--- config.mk ---
export PLATFORM = asap7
export DESIGN_NAME = int_ctrl
export DESIGN_NICKNAME = d
export VERILOG_FILES = /design/src/rtl/int_ctrl.sv
export SDC_FILE = /design/constraint.sdc
export NUM_CORES = 1
export LEC_CHECK = 0
export BUFFER_PORTS_ARGS = -buffer_cell BUFx3_ASAP7_75t_R
export CAP_MARGIN = 20
export CORE_MARGIN = 1.5
export CORE_UTILIZATION = 50
export CORNER = WC
export CTS_BUF_LIST = BUFx4_ASAP7_75t_R
export CTS_CLUSTER_DIAMETER = 25
export DETAILED_ROUTE_END_ITERATION = 10
export PLACE_DENSITY = 0.9
export SLEW_MARGIN = 0
export SYNTH_ARGS = -nofsm -noshare
export SYNTH_HDL_FRONTEND = slang
export SYNTH_SLANG_ARGS = --single-unit
--- constraint.sdc ---
# times in ps, capacitances in fF
create_clock -name clk -period 530 [get_ports clk]
set_clock_uncertainty 15 [all_clocks]
set_input_delay 79.5 -clock clk [delete_from_list [all_inputs] [get_ports clk]]
set_output_delay 79.5 -clock clk [all_outputs]
set_load 3 [all_outputs]
--- src/rtl/int_ctrl.sv ---
// int_ctrl: 4-source interrupt controller with synchronizers, pending/mask, fixed-priority arbitration,
// CPU Ireq/Iack handshake and a small register slave. Define INTC_LEVEL_EN for level-triggered pending.
module int_ctrl #(
  parameter int unsigned SYNC_STAGES = 2,
  parameter logic [3:0]  RESET_MASK  = 4'h0
) (
  input  logic        clk,
  input  logic        reset,
  input  logic [3:0]  irq_i,
  input  logic        int_en_i,
  input  logic        Iack,
  output logic        Ireq,
  output logic [3:0]  gntInt,
  input  logic        stb_i,
  input  logic        we_i,
  input  logic [1:0]  addr_i,
  input  logic [31:0] dat_i,
  output logic [31:0] dat_o,
  output logic        ack_o
);

  localparam int unsigned N_SRC = 4;
  localparam int unsigned DW    = 32;

  localparam logic [1:0] ST_IDLE = 2'd0;
  localparam logic [1:0] ST_REQ  = 2'd1;
  localparam logic [1:0] ST_SERV = 2'd2;

  localparam logic [1:0] A_MASK = 2'd0;
  localparam logic [1:0] A_PEND = 2'd1;
  localparam logic [1:0] A_STAT = 2'd2;

  logic [SYNC_STAGES-1:0][N_SRC-1:0] sync_q;
  logic [N_SRC-1:0] synced_c;
  logic [N_SRC-1:0] pend_q;
  logic [N_SRC-1:0] mask_q;
  logic [N_SRC-1:0] req_c;
  logic [N_SRC-1:0] arb_c;
  logic [N_SRC-1:0] gnt_q;
  logic [N_SRC-1:0] gnt_n;
  logic [1:0]       state_q;
  logic [1:0]       state_n;
  logic             ireq_q;
  logic             ireq_n;
  logic             en_q;
  logic             wr_mask_c;
  logic [DW-1:0]    rdata_c;
  logic [DW-1:0]    dat_q;
  logic             ack_q;
  logic             unused_c;

  assign unused_c = ^dat_i[DW-1:N_SRC];

  // Multi-flop synchronizer per irq line; last stage is the clean, clk-domain view
  always_ff @(posedge clk or negedge reset) begin
    if (!reset) begin
      sync_q <= '0;
    end else begin
      sync_q <= {sync_q[SYNC_STAGES-2:0], irq_i};
    end
  end

  assign synced_c = sync_q[SYNC_STAGES-1];

`ifdef INTC_LEVEL_EN
  // Level mode: pending simply tracks the synchronized lines
  always_ff @(posedge clk or negedge reset) begin
    if (!reset) begin
      pend_q <= '0;
    end else begin
      pend_q <= synced_c;
    end
  end
`else
  logic [N_SRC-1:0] prev_q;
  logic [N_SRC-1:0] rise_c;
  logic [N_SRC-1:0] w1c_c;
  logic [N_SRC-1:0] iack_clr_c;

  assign rise_c     = synced_c & ~prev_q;
  assign w1c_c      = (stb_i && we_i && (addr_i == A_PEND)) ? dat_i[N_SRC-1:0] : '0;
  assign iack_clr_c = ((state_q == ST_REQ) && Iack) ? gnt_q : '0;

  // Edge mode: a new rising edge wins over any clear landing in the same cycle
  always_ff @(posedge clk or negedge reset) begin
    if (!reset) begin
      prev_q <= '0;
      pend_q <= '0;
    end else begin
      prev_q <= synced_c;
      pend_q <= (pend_q & ~(w1c_c | iack_clr_c)) | rise_c;
    end
  end
`endif

  assign wr_mask_c = stb_i && we_i && (addr_i == A_MASK);

  always_ff @(posedge clk or negedge reset) begin
    if (!reset) begin
      mask_q <= RESET_MASK;
    end else if (wr_mask_c) begin
      mask_q <= dat_i[N_SRC-1:0];
    end
  end

  // Source 0 has highest priority: isolate the lowest set bit
  assign req_c = pend_q & mask_q;
  assign arb_c = req_c & (~req_c + N_SRC'(1));

  always_ff @(posedge clk or negedge reset) begin
    if (!reset) begin
      state_q <= ST_IDLE;
      gnt_q   <= '0;
      ireq_q  <= 1'b0;
      en_q    <= 1'b0;
    end else begin
      state_q <= state_n;
      gnt_q   <= gnt_n;
      ireq_q  <= ireq_n;
      en_q    <= int_en_i;
    end
  end

  always_comb begin
    state_n = state_q;
    gnt_n   = gnt_q;
    ireq_n  = ireq_q;
    case (state_q)
      ST_IDLE: begin
        if (int_en_i && (req_c != '0)) begin
          state_n = ST_REQ;
          gnt_n   = arb_c;
          ireq_n  = 1'b1;
        end
      end
      ST_REQ: begin
        if (Iack) begin
          state_n = ST_SERV;
          ireq_n  = 1'b0;
        end
      end
      ST_SERV: begin
        // Handler return is signalled by interrupts being re-enabled
        if (int_en_i && !en_q) begin
          state_n = ST_IDLE;
          gnt_n   = '0;
        end
      end
      default: begin
        state_n = ST_IDLE;
        gnt_n   = '0;
        ireq_n  = 1'b0;
      end
    endcase
  end

  always_comb begin
    rdata_c = '0;
    case (addr_i)
      A_MASK:  rdata_c = {28'b0, mask_q};
      A_PEND:  rdata_c = {28'b0, pend_q};
      A_STAT:  rdata_c = {22'b0, state_q, 4'b0, gnt_q};
      default: rdata_c = '0;
    endcase
  end

  // Single-cycle slave: every strobe is acked one cycle later with its read data
  always_ff @(posedge clk or negedge reset) begin
    if (!reset) begin
      ack_q <= 1'b0;
      dat_q <= '0;
    end else begin
      ack_q <= stb_i;
      dat_q <= stb_i ? rdata_c : '0;
    end
  end

  assign Ireq   = ireq_q;
  assign gntInt = gnt_q;
  assign dat_o  = dat_q;
  assign ack_o  = ack_q;

endmodule

== Word-level counts from Yosys, hierarchy flattened ==
Index checks and enable logic that the tools add are counted.
Word-level totals
  register bits after elaboration: 39
  output and inout port bits: 38
  bits of input ports: 44
Cells by class
  equal/unequal tests: 7
  $add $sub $neg: 1
  multiplexer cells: 14
  reduce and logical (&&, ||, !) cells: 13
  bitwise logic cells: 11
Operators with widths (number)
  $pmux 10 s3: 1
  $and 4x4->4: 4
  $mux 4: 4
  $not 4->4: 3
  $pmux 4 s3: 1
  $mux 10: 1
  $reduce_and 3->1: 3
  $or 4x4->4: 2
  $logic_and 1x1->1: 6
  $mux 2: 3
  $ne 2x2->1 const B: 3
  $pmux 2 s3: 1
  $add 4x1->4 const B: 1
  $eq 2x1->1 const B: 2
  $eq 2x2->1 const B: 2
  $logic_not 2->1: 2
  $reduce_bool 4->1: 1
  $pmux 1 s3: 1
  $mux 1: 2
  $not 1->1: 2
  $logic_not 1->1: 1

== Depth between registers and ports, before layout ==
Gate-level depths: netlist of the first run.
  depth in word-level cells: 7
  mapped depth: 5
  depth with buffers taken out: 4

== Worst setup path before layout of the first run ==
Ideal clock, no wire load.
  kind: register to register
  start point: register state_q[1]
  end point: register gnt_q[0] (netlist: gntInt[0])
  required time: 476.2 ps
  arrival time: 336.6 ps
  setup time: 38.8 ps
  clock period less this slack: 390.4 ps
  stages on the path, launching flop included: 6
  path slack: 139.6 ps
  path buffers: 1
  cell sequence: DFFASRHQNx1 BUFx6f OA211x2 AO33x2 OR4x1 OAI21x1
Between the ends
  cells in the longest elaborated chain, start to end: 3
  elaborated cells on any way between the ends: 8
  those cells by class: eq/ne: 4; mux: 1; bitwise: 1; reduce/logical: 2
RTL lines
  from (decl): line 41  | logic [1:0] state_q;
  from (signal assigned): line 117  | state_q <= state_n;
  $eq 2x2->1 (tied with other cells): line 128  | case (state_q)
  $ne 2x2->1 (no line) / $not 1->1 (equally long branches)
  $reduce_and 3->1 (no line)
  to (signal assigned): line 118  | gnt_q <= gnt_n;
  to (decl): line 39  | logic [N_SRC-1:0] gnt_q;
Parallel ways exist; a longest one is shown, timed or not.
A chain may end at the register's enable or synchronous reset.

== Worst setup path in the final report of the first run ==
  start point: register pend_q[0]
  end point: register gnt_q[1] (netlist: gntInt[1])
Between the ends
  cells in the longest elaborated chain, start to end: 6
  elaborated cells on any way between the ends: 10
  those cells by class: add/sub: 1; eq/ne: 1; mux: 2; bitwise: 3; reduce/logical: 3
RTL lines
  from (decl): line 35  | logic [N_SRC-1:0] pend_q;
  from (signal assigned): line 91  | pend_q <= (pend_q & ~(w1c_c | iack_clr_c)) | rise_c;
  $and 4x4->4 *: line 107  | assign req_c = pend_q & mask_q;
  $not 4->4: line 108  | assign arb_c = req_c & (~req_c + N_SRC'(1));
  $add 4x1->4: line 108
  $and 4x4->4: line 108
  $mux 4: line 130  | if (int_en_i && (req_c != '0)) begin
  $pmux 4 s3: line 128
Every way passes the cells marked *; elsewhere a longest branch is shown, timed or not. The select of a mux whose other input is x is not followed.

==> results of run 1 <==
==> per-stage QoR <==
stage / util / setup slack [ps] / hold WS [ps] / instances
after floorplan: - / 139.6 / 36.25 / 223
after global placement: 0.6082 / 137.8 / 52.37 / 272
after detailed placement: 0.6082 / 137.0 / 54.07 / 272
after CTS: 0.6343 / 134.1 / 6.832 / 286
after global routing: 0.6343 / 126.5 / 2.903 / 286
final: 0.6343 / 129.7 / 2.692 / 286
==> cell type report <==
class | instances | area, µm²
clock buffers | 7 | 0.7144
flip-flops and latches | 35 | 13.27
multi-input cells | 65 | 6.853
repair buffers | 35 | 2.945
tie cells | 61 | 2.668
clock inverters | 1 | 0.05832
fillers | 254 | 16.93
inverters | 32 | 1.400
well taps | 50 | 1.458
==> cell families (layout without fill, tap and decap cells) <==
| kind of cell | count (synthesis) | in the layout | synth area share |
|---|---|---|---|
| buffers and inverters | 62 | 75 | 0.1549 |
| DFF | 35 | 35 | 0.5549 |
| and+or+nand+nor | 33 | 33 | 0.1268 |
| AOI/OAI and AO/OA | 32 | 32 | 0.1598 |
| other | 2 | 61 | 0.003659 |
==> critical path: stages (launching register included) <==
cell	delay [ps]
DFFASRHQNx1	120
OA211x2	72
AO33x2	77
NOR3x1	42
OA21x2	46
==> how the worst min path moves through the flow <==
stage / to / slack (ps) / cells after the start
2_1_floorplan: Ireq$_DFFE_PN0P_ / 36 / 0
3_3_place_gp: synced_c[2]$_DFF_PN0_ / 52 / 1
3_5_place_dp: synced_c[2]$_DFF_PN0_ / 54 / 1
4_1_cts: dat_o[0]$_DFF_PN0_ / 7 / 1
5_1_grt: dat_o[8]$_DFF_PN0_ / 3 / 1
6_report: dat_o[0]$_DFF_PN0_ / 3 / 1
==> repair_timing <==
item                                   4_1_cts  5_1_grt
hold buffers                                 6        0
setup buffers                                0        0
endpoints found under the hold margin        6        0
==> placed cells by master (no fill, tap or decap), drive strengths merged, types with 4 or more instances in the layout <==
cell / n
OR4: 4
INV: 33
AO21: 7
AND2: 11
NOR2: 4
BUF: 42
AO32: 4
OA21: 6
DFFASRHQN: 35
TIEHI: 35
OAI22: 8
TIELO: 26
NAND2: 7
==> routing by layer <==
layer / wire [µm] / track usage
M7: 0 / 0
M6: 0 / 0
M5: 24 / 0.01957
M4: 46 / 0.02753
M3: 228 / 0.1213
M2: 142 / 0.1104
==> state kept, by name, summed over array words and instances (netlist names) <==
signal and flops:
pend_q 4, dat_o 6, state_q 2, en_q 1, mask_q 4, gntInt 4
Ireq 1, synced_c 4, prev_q 4, ack_o 1, sync_q 4
==> power by group through the flow <==
| stage | Sequential, W | Combinational (W) | Clock [W] |
|---|---|---|---|
| after detailed placement | 0.0000832 | 0.0000817 | 0 |
| after global placement | 0.0000830 | 0.0000804 | 0 |
| after global routing | 0.0000827 | 0.0000869 | 0.0000398 |
| final | 0.0000819 | 0.0000825 | 0.0000376 |
| after CTS | 0.0000819 | 0.0000824 | 0.0000383 |
| after floorplan | 0.0000813 | 0.0000685 | 0 |
==> results_dict.tcl, run 1 <==
set metrics [dict create \
    drtPass1Iterations 3 \
    path_clk_slew_ps 31 \
    vias 1542 \
    critPathLaunch "pend_q[0]$_DFF_PN0_" \
    cts_resized 0 \
    powerDensity_nw_per_um2 6881 \
    synth_most_common_cell "DFFASRHQNx1" \
    clock_sinks 35 \
    start_util 0.5165 \
    hold_class "input pin to asynchronous set/reset pin" \
    die_area_um2 98.31 \
    design_area_um2 29.36 \
    place_congestion 0.4869 \
    portBuffers 27 \
    p_comb_frac 0.408 \
    p_total_w 0.0002021 \
    fin_nets 279 \
    rsz0062_at_grt "no" \
    worstMarginPinSlew_ps 163.5 \
    drive_gt1_frac 0.2797 \
    synthArstFlopShare 1.000 \
    crit_type "flip-flop to flip-flop" \
    yosys-top-cells-count "DFFASRHQNx1, INVx1, BUFx2, AND2x2, OAI22x1" \
    synth-seq-cells 35 \
    slew_headroom 0.4890 \
    yosysWarnings 1 \
    cap_violations 0 \
    gr-total-overflow 0 \
    p_sw_frac 0.3553 \
    synth.top_cells.by_area "DFFASRHQNx1, BUFx2, INVx1" \
    clk_path_buf_depth 2 \
    r2r_end "gntInt[1]$_DFFE_PN0P_" \
    ys_types 25 \
    track_usage 0.05723 \
    arrival_ps 435 \
    dpl_cell_area_um2 28.15 \
    hold_viol 0 \
    internal-power_w 0.0001300 \
    std_cell_rows 25 \
    critPathMaxFanout 5 \
    synth_flop_cell "DFFASRHQNx1" \
    clkPwrFrac 0.186 \
    ys_seq_area_frac 0.5549 \
    via_per_inst 5.392 \
    grt_max_degree 36 \
    regToRegSetupSlack_ps 130 \
    layout_min_cycle_time_ps 400.3 \
    netlist.area_leader.share 0.5549 \
    insertion_delay_ps 78 \
    remaining_drc_errors 0 \
    yosysTopAreaCell "DFFASRHQNx1" \
    cts_tree "done" \
    start_kind "flip-flop" \
    area_growth_pct 22.81 \
    switching_power_w 0.00007179 \
    coreArea_um2 46.29 \
    drt-initial-drc-count 20 \
    place_hpwl_um 353 \
    max_freq_ghz 2.498 \
    ant_nets 0 \
    num_io_pins 82 \
    syn_inst 164 \
    slew_viol_final 0 \
    timing.rr.start "pend_q[0]$_DFF_PN0_" \
    peakVddDrop_uv 1685 \
    status "completed" \
    tns_ps 0 \
    routedWlPerCell_um 1.538 \
    required_ps 565 \
    numCtsBuffers 5 \
    clock-root-buffer "BUFx4" \
    grt_pass1_vias 1541 \
    worst_setup_path_end_kind "flip-flop" \
    syn_area_per_cell_um2 0.1458 \
    antenna_cells 0 \
    grt_pass1_wl_um 722 \
    die_y_um 9.915 \
    wl_um 440 \
    p_leak_nw 239.2 \
    period_share 0.7553 \
    endpoint "gntInt[1]$_DFFE_PN0P_" \
    die_w_um 9.915 \
    worstRegToRegCells 4 \
    syn_area_um2 23.91 \
    seq_power_share 0.405 \
    finalSetupViolations 0 \
    cts_max_level 2 \
]
Power figures use the tool's default switching activity.
==> inputs of run 2 (changes only) <==
clock period = 380 ps   (was 530 ps; I/O delays follow)
==> run 2 against run 1 <==
Compared with the run above: worst hold slack got worse by 0.69 ps; global-route usage increased by 0.34 points; critical path type unchanged; highest routed layer unchanged; final area increased by 4.9%; setup slack got worse by 120 ps; routed wire length increased by 3.6%; flip-flop and latch count unchanged; critical path depth unchanged; die area unchanged; sequential share of layout area decreased by 2.1 points; critical endpoint is now gntInt[0]$_DFFE_PN0P_; clock power increased by 28%; maximum frequency increased by 8.5%.
==> results_dict.tcl, run 2 (same netlist as run 1, synthesis figures left out) <==
set metrics [dict create \
    num_io_pins 82 \
    final_util 0.6655 \
    routedWlPerCell_um 1.485 \
    internal-power_w 0.0001821 \
    cts_resized 0 \
    peakVddDrop_uv 2061 \
    start_util 0.5165 \
    track_usage 0.06062 \
    path_clk_slew_ps 32 \
    die_y_um 9.915 \
    dpl_cell_area_um2 28.74 \
    start_kind "flip-flop" \
    gr-total-overflow 0 \
    clkPwrFrac 0.167 \
    wl_um 456 \
    finalSetupViolations 0 \
    vias 1660 \
    numCtsBuffers 5 \
    die_w_um 9.915 \
    p_leak_nw 260.7 \
    fin_ws_ps 10.94 \
    mostFrequentLayoutCells "DFFASRHQNx1, TIEHIx1, INVx1" \
    cpPeakStageDelay_ps 99 \
    via_per_inst 5.407 \
    clk_path_buf_depth 2 \
    clock-root-buffer "BUFx4" \
    cts_max_level 2 \
    slew_headroom 0.4991 \
    fin_nets 300 \
    place_hpwl_um 353.1 \
    slowest_stage "DFFASRHQNx1" \
    largest_reg_flops 6 \
    p_total_w 0.0002869 \
    hold_class "input pin to asynchronous set/reset pin" \
    route.m4.wl_um 48 \
    area_growth_pct 28.84 \
    clock_sinks 35 \
    max_freq_ghz 2.710 \
    arrival_ps 402 \
    drt-initial-drc-count 63 \
    seq_power_share 0.377 \
    layout_min_cycle_time_ps 369.1 \
    p_comb_frac 0.456 \
    cts_tree "done" \
    portBuffers 27 \
    p_sw_frac 0.3647 \
    period_share 0.9712 \
    insertion_delay_ps 79 \
    coreArea_um2 46.29 \
    worstMarginPinSlew_ps 160.3 \
    worst_setup_path_end_kind "flip-flop" \
    critPathMaxFanout 5 \
    wl_m2_um 151 \
    drive_gt1_frac 0.3385 \
    rsz0062_at_grt "no" \
    ant_nets 0 \
    remaining_drc_errors 0 \
    path_cells "OA211x2 -> AO33x2 -> OR4x1 -> OAI21x1" \
    slew_viol_final 0 \
    place_congestion 0.4846 \
    tns_ps 0 \
    crit_type "flip-flop to flip-flop" \
    drtPass1Iterations 3 \
    antenna_cells 0 \
    cap_violations 0 \
    design_area_um2 30.81 \
    pre_cts_slack_ps 9.117 \
    required_ps 413 \
    grt_pass1_vias 1685 \
    powerDensity_nw_per_um2 9314 \
    grt_max_degree 36 \
    status "completed" \
    die_area_um2 98.31 \
    std_cell_rows 25 \
    hold_viol 0 \
    dr_wl_m3_um 226 \
    grt_pass1_wl_um 765 \
    switching_power_w 0.0001046 \
]
-- run 2: cell count changes in the layout (fill, tap and decap cells not counted), sizes merged --
cell,previous run,this run
BUF,42,61
INV,33,35
-- run 2: final cells by class --
type,instances,area (µm²)
Fill cell,244,15.48
Sequential cell,35,13.27
Multi-Input combinational cell,65,6.853
Timing Repair Buffer,56,4.476
Tie cell,61,2.668
Tap cell,50,1.458
Inverter,32,1.400
Clock buffer,5,0.5103
Clock inverter,3,0.1750
-- run 2: worst paths after layout --
check,from,to,slack (ps),cells past startpoint
setup / recovery,state_q[0]$_DFFE_PN0P_,gntInt[0]$_DFFE_PN0P_,11,4
setup reg to reg,state_q[0]$_DFFE_PN0P_,gntInt[0]$_DFFE_PN0P_,11,4
hold / removal,reset,ack_o$_DFF_PN0_,2,2
max in group asynchronous,reset,mask_q[3]$_DFFE_PN0P_,303,2
hold reg to reg,sync_q[3]$_DFF_PN0_,synced_c[3]$_DFF_PN0_,51,1
min in group clk,irq_i[0],sync_q[0]$_DFF_PN0_,10,3
-- run 2: routing by layer --
metal	GRT usage	part of all wire	up-vias
M7	0	0	-
M2	0.1126	0.33	883
M6	0	0	0
M5	0.02723	0.064	0
M1	-	-	621
M4	0.02917	0.11	35
M3	0.1273	0.50	121
-- run 2: power by group through the flow --
stage	Sequential [W]	Combinational, W	Clock (W)
after floorplan	0.000113	0.0000963	0
after global placement	0.000109	0.000125	0
after detailed placement	0.000110	0.000127	0
after CTS	0.000108	0.000129	0.0000484
after global routing	0.000109	0.000137	0.0000510
final	0.000108	0.000131	0.0000480
-- run 2: timing repair --
item                                   4_1_cts  5_1_grt
hold buffers                                18        0
setup buffers                                0        1
endpoints found under the hold margin       50        0
setup endpoints to repair                    0        3
-- run 2: metrics by stage --
stage          hold WS [ps]  std cells
2_1_floorplan         13.75        223
3_3_place_gp          46.60        280
3_5_place_dp          46.71        280
4_1_cts               6.647        306
5_1_grt               6.287        307
6_report              2.003        307
-- run 2: worst max-delay path: cells and delay by family, from the launching register on --
family	cells	cell delay (ps)
simple gates	1	69
flops	1	99
compound gates	3	155
==> inputs of run 3 (changes only) <==
CAP_MARGIN = not set   (was 20)
CORE_UTILIZATION = 40   (was 50)
PLACE_DENSITY = 0.76   (was 0.9)
==> run 3 against run 2 <==
Compared with the run above: clock power decreased by 1%; largest power group unchanged; flip-flop and latch count unchanged; critical endpoint unchanged; first-iteration DRC count is 75% lower; combinational power hardly changed; highest routed layer unchanged; worst hold slack gained 2.5 ps; global-route usage down 1.1 points; maximum frequency is 1.6% lower.
==> results_dict.tcl, run 3 (same netlist as run 1, synthesis figures left out) <==
set metrics [dict create \
    status "completed" \
    fin_nets 299 \
    slowest_stage "DFFASRHQNx1" \
    clkPwrFrac 0.165 \
    remaining_drc_errors 0 \
    drive_gt1_frac 0.3346 \
    internal-power_w 0.0001844 \
    worstMarginPinSlew_ps 162.0 \
    place_hpwl_um 349 \
    drt-initial-drc-count 16 \
    wl_m2_um 151 \
    clock_sinks 35 \
    insertion_delay_ps 77 \
    place_congestion 0.4943 \
    antenna_cells 0 \
    seq_power_share 0.377 \
    hold_class "input pin to asynchronous set/reset pin" \
    grt_pass1_wl_um 705 \
    routedWlPerCell_um 1.439 \
    area_growth_pct 29.51 \
    powerDensity_nw_per_um2 9270 \
    p_leak_nw 259.7 \
    route.m4.wl_um 53 \
    cts_tree "done" \
    clock-root-buffer "BUFx4" \
    period_share 0.9867 \
    wl_um 446 \
    die_w_um 10.73 \
    cpPeakStageDelay_ps 97 \
    finalSetupViolations 0 \
    coreArea_um2 57.97 \
    ant_nets 0 \
    top_layer "M5" \
    p_sw_frac 0.3568 \
    crit_buf_inv 0 \
    tns_ps 0 \
    grt_pass1_vias 1563 \
    crit_type "flip-flop to flip-flop" \
    path_cells "OA211x2 -> AO33x2 -> OR4x1 -> OAI21x1" \
    rsz0062_at_grt "yes" \
    postCtsSetupBuffers 0 \
    arrival_ps 410 \
    clk_path_buf_depth 2 \
    grt_max_degree 36 \
    slew_viol_final 0 \
    switching_power_w 0.0001024 \
    numCtsBuffers 5 \
    dr_wl_m3_um 214 \
    cap_violations 0 \
    start_util 0.4125 \
    portBuffers 27 \
    critPathMaxFanout 5 \
    mostFrequentLayoutCells "DFFASRHQNx1, TIEHIx1, INVx1" \
    crit_family "compound AO/OA/AOI/OAI gates" \
    p_comb_frac 0.459 \
    cts_max_level 2 \
    track_usage 0.04949 \
    num_io_pins 82 \
    die_area_um2 115.2 \
    die_y_um 10.73 \
    largest_reg_flops 6 \
    std_cell_rows 28 \
    path_clk_slew_ps 30 \
    max_freq_ghz 2.667 \
    layout_min_cycle_time_ps 375.0 \
    fillers 329 \
    start_kind "flip-flop" \
    dp.cells 286 \
    worst_setup_path_end_kind "flip-flop" \
    hold_viol 0 \
    drtPass1Iterations 2 \
    fin_cells 310 \
    via_per_inst 5.252 \
    vias 1628 \
    gr-total-overflow 0 \
    slew_headroom 0.4938 \
    peakVddDrop_uv 1994 \
    required_ps 415 \
]
run 3: cell count changes in the layout (fill, tap and decap cells not counted), sizes merged:
cell / previous run / this run
INV: 35 / 32
run 3: worst reg2reg max path, stage by stage, from the launching register on:
cell         delay, ps
DFFASRHQNx1         97
OA211x2             74
AO33x2              80
OR4x1               68
OAI21x1             14
run 3: stage by stage:
step	cell area, µm²	hold WS (ps)	setup WS [ps]	total power [W]	util
after floorplan	26.52	13.75	-7.558	0.0002097	-
after global placement	28.91	46.61	9.522	0.0002351	0.4987
after detailed placement	28.91	46.76	8.503	0.0002366	0.4987
after CTS	30.76	0.7301	5.226	0.0002856	0.5307
after global routing	30.97	6.803	-1.049	0.0002979	0.5342
final	30.97	4.532	5.042	0.0002871	0.5342
run 3: layout make-up:
| class | count | area [µm²] | share of cell area |
|---|---|---|---|
| Sequential cell | 35 | 13.27 | 0.4284 |
| Multi-Input combinational cell | 65 | 6.984 | 0.2255 |
| Timing Repair Buffer | 55 | 4.403 | 0.1422 |
| Tie cell | 61 | 2.668 | 0.08616 |
| Tap cell | 56 | 1.633 | 0.05273 |
| Inverter | 32 | 1.400 | 0.04520 |
| Clock buffer | 6 | 0.6124 | 0.01977 |
run 3: worst paths after layout:
path / from / end / slack [ps] / cells after the start
setup reg to reg: state_q[0]$_DFFE_PN0P_ / gntInt[0]$_DFFE_PN0P_ / 5 / 4
hold reg to reg: sync_q[3]$_DFF_PN0_ / synced_c[3]$_DFF_PN0_ / 50 / 1
min in group clk: irq_i[2] / sync_q[2]$_DFF_PN0_ / 12 / 3
hold / removal: reset / prev_q[1]$_DFF_PN0_ / 5 / 2
setup / recovery: state_q[0]$_DFFE_PN0P_ / gntInt[0]$_DFFE_PN0P_ / 5 / 4
max in group asynchronous: reset / Ireq$_DFFE_PN0P_ / 300 / 2
run 3: layer usage:
metal  global-route usage  up-vias
M1                      -      616
M2                0.09588      863
M3                0.09904      114
M4                0.02745       35
M5                0.02103        0
M6                      0        0
M7                      0        -
run 3: power groups by stage:
stage | Combinational [W] | Sequential, W | Clock (W)
final | 0.000132 | 0.000108 | 0.0000473
after global routing | 0.000138 | 0.000109 | 0.0000511
after CTS | 0.000129 | 0.000108 | 0.0000482
after detailed placement | 0.000127 | 0.000110 | 0
after global placement | 0.000126 | 0.000110 | 0
after floorplan | 0.0000963 | 0.000113 | 0
run 3: what timing repair did:
action	CTS	global route
gates resized for setup	0	1
hold buffers	17	1
endpoints found under the hold margin	49	1
setup endpoints to repair	0	2
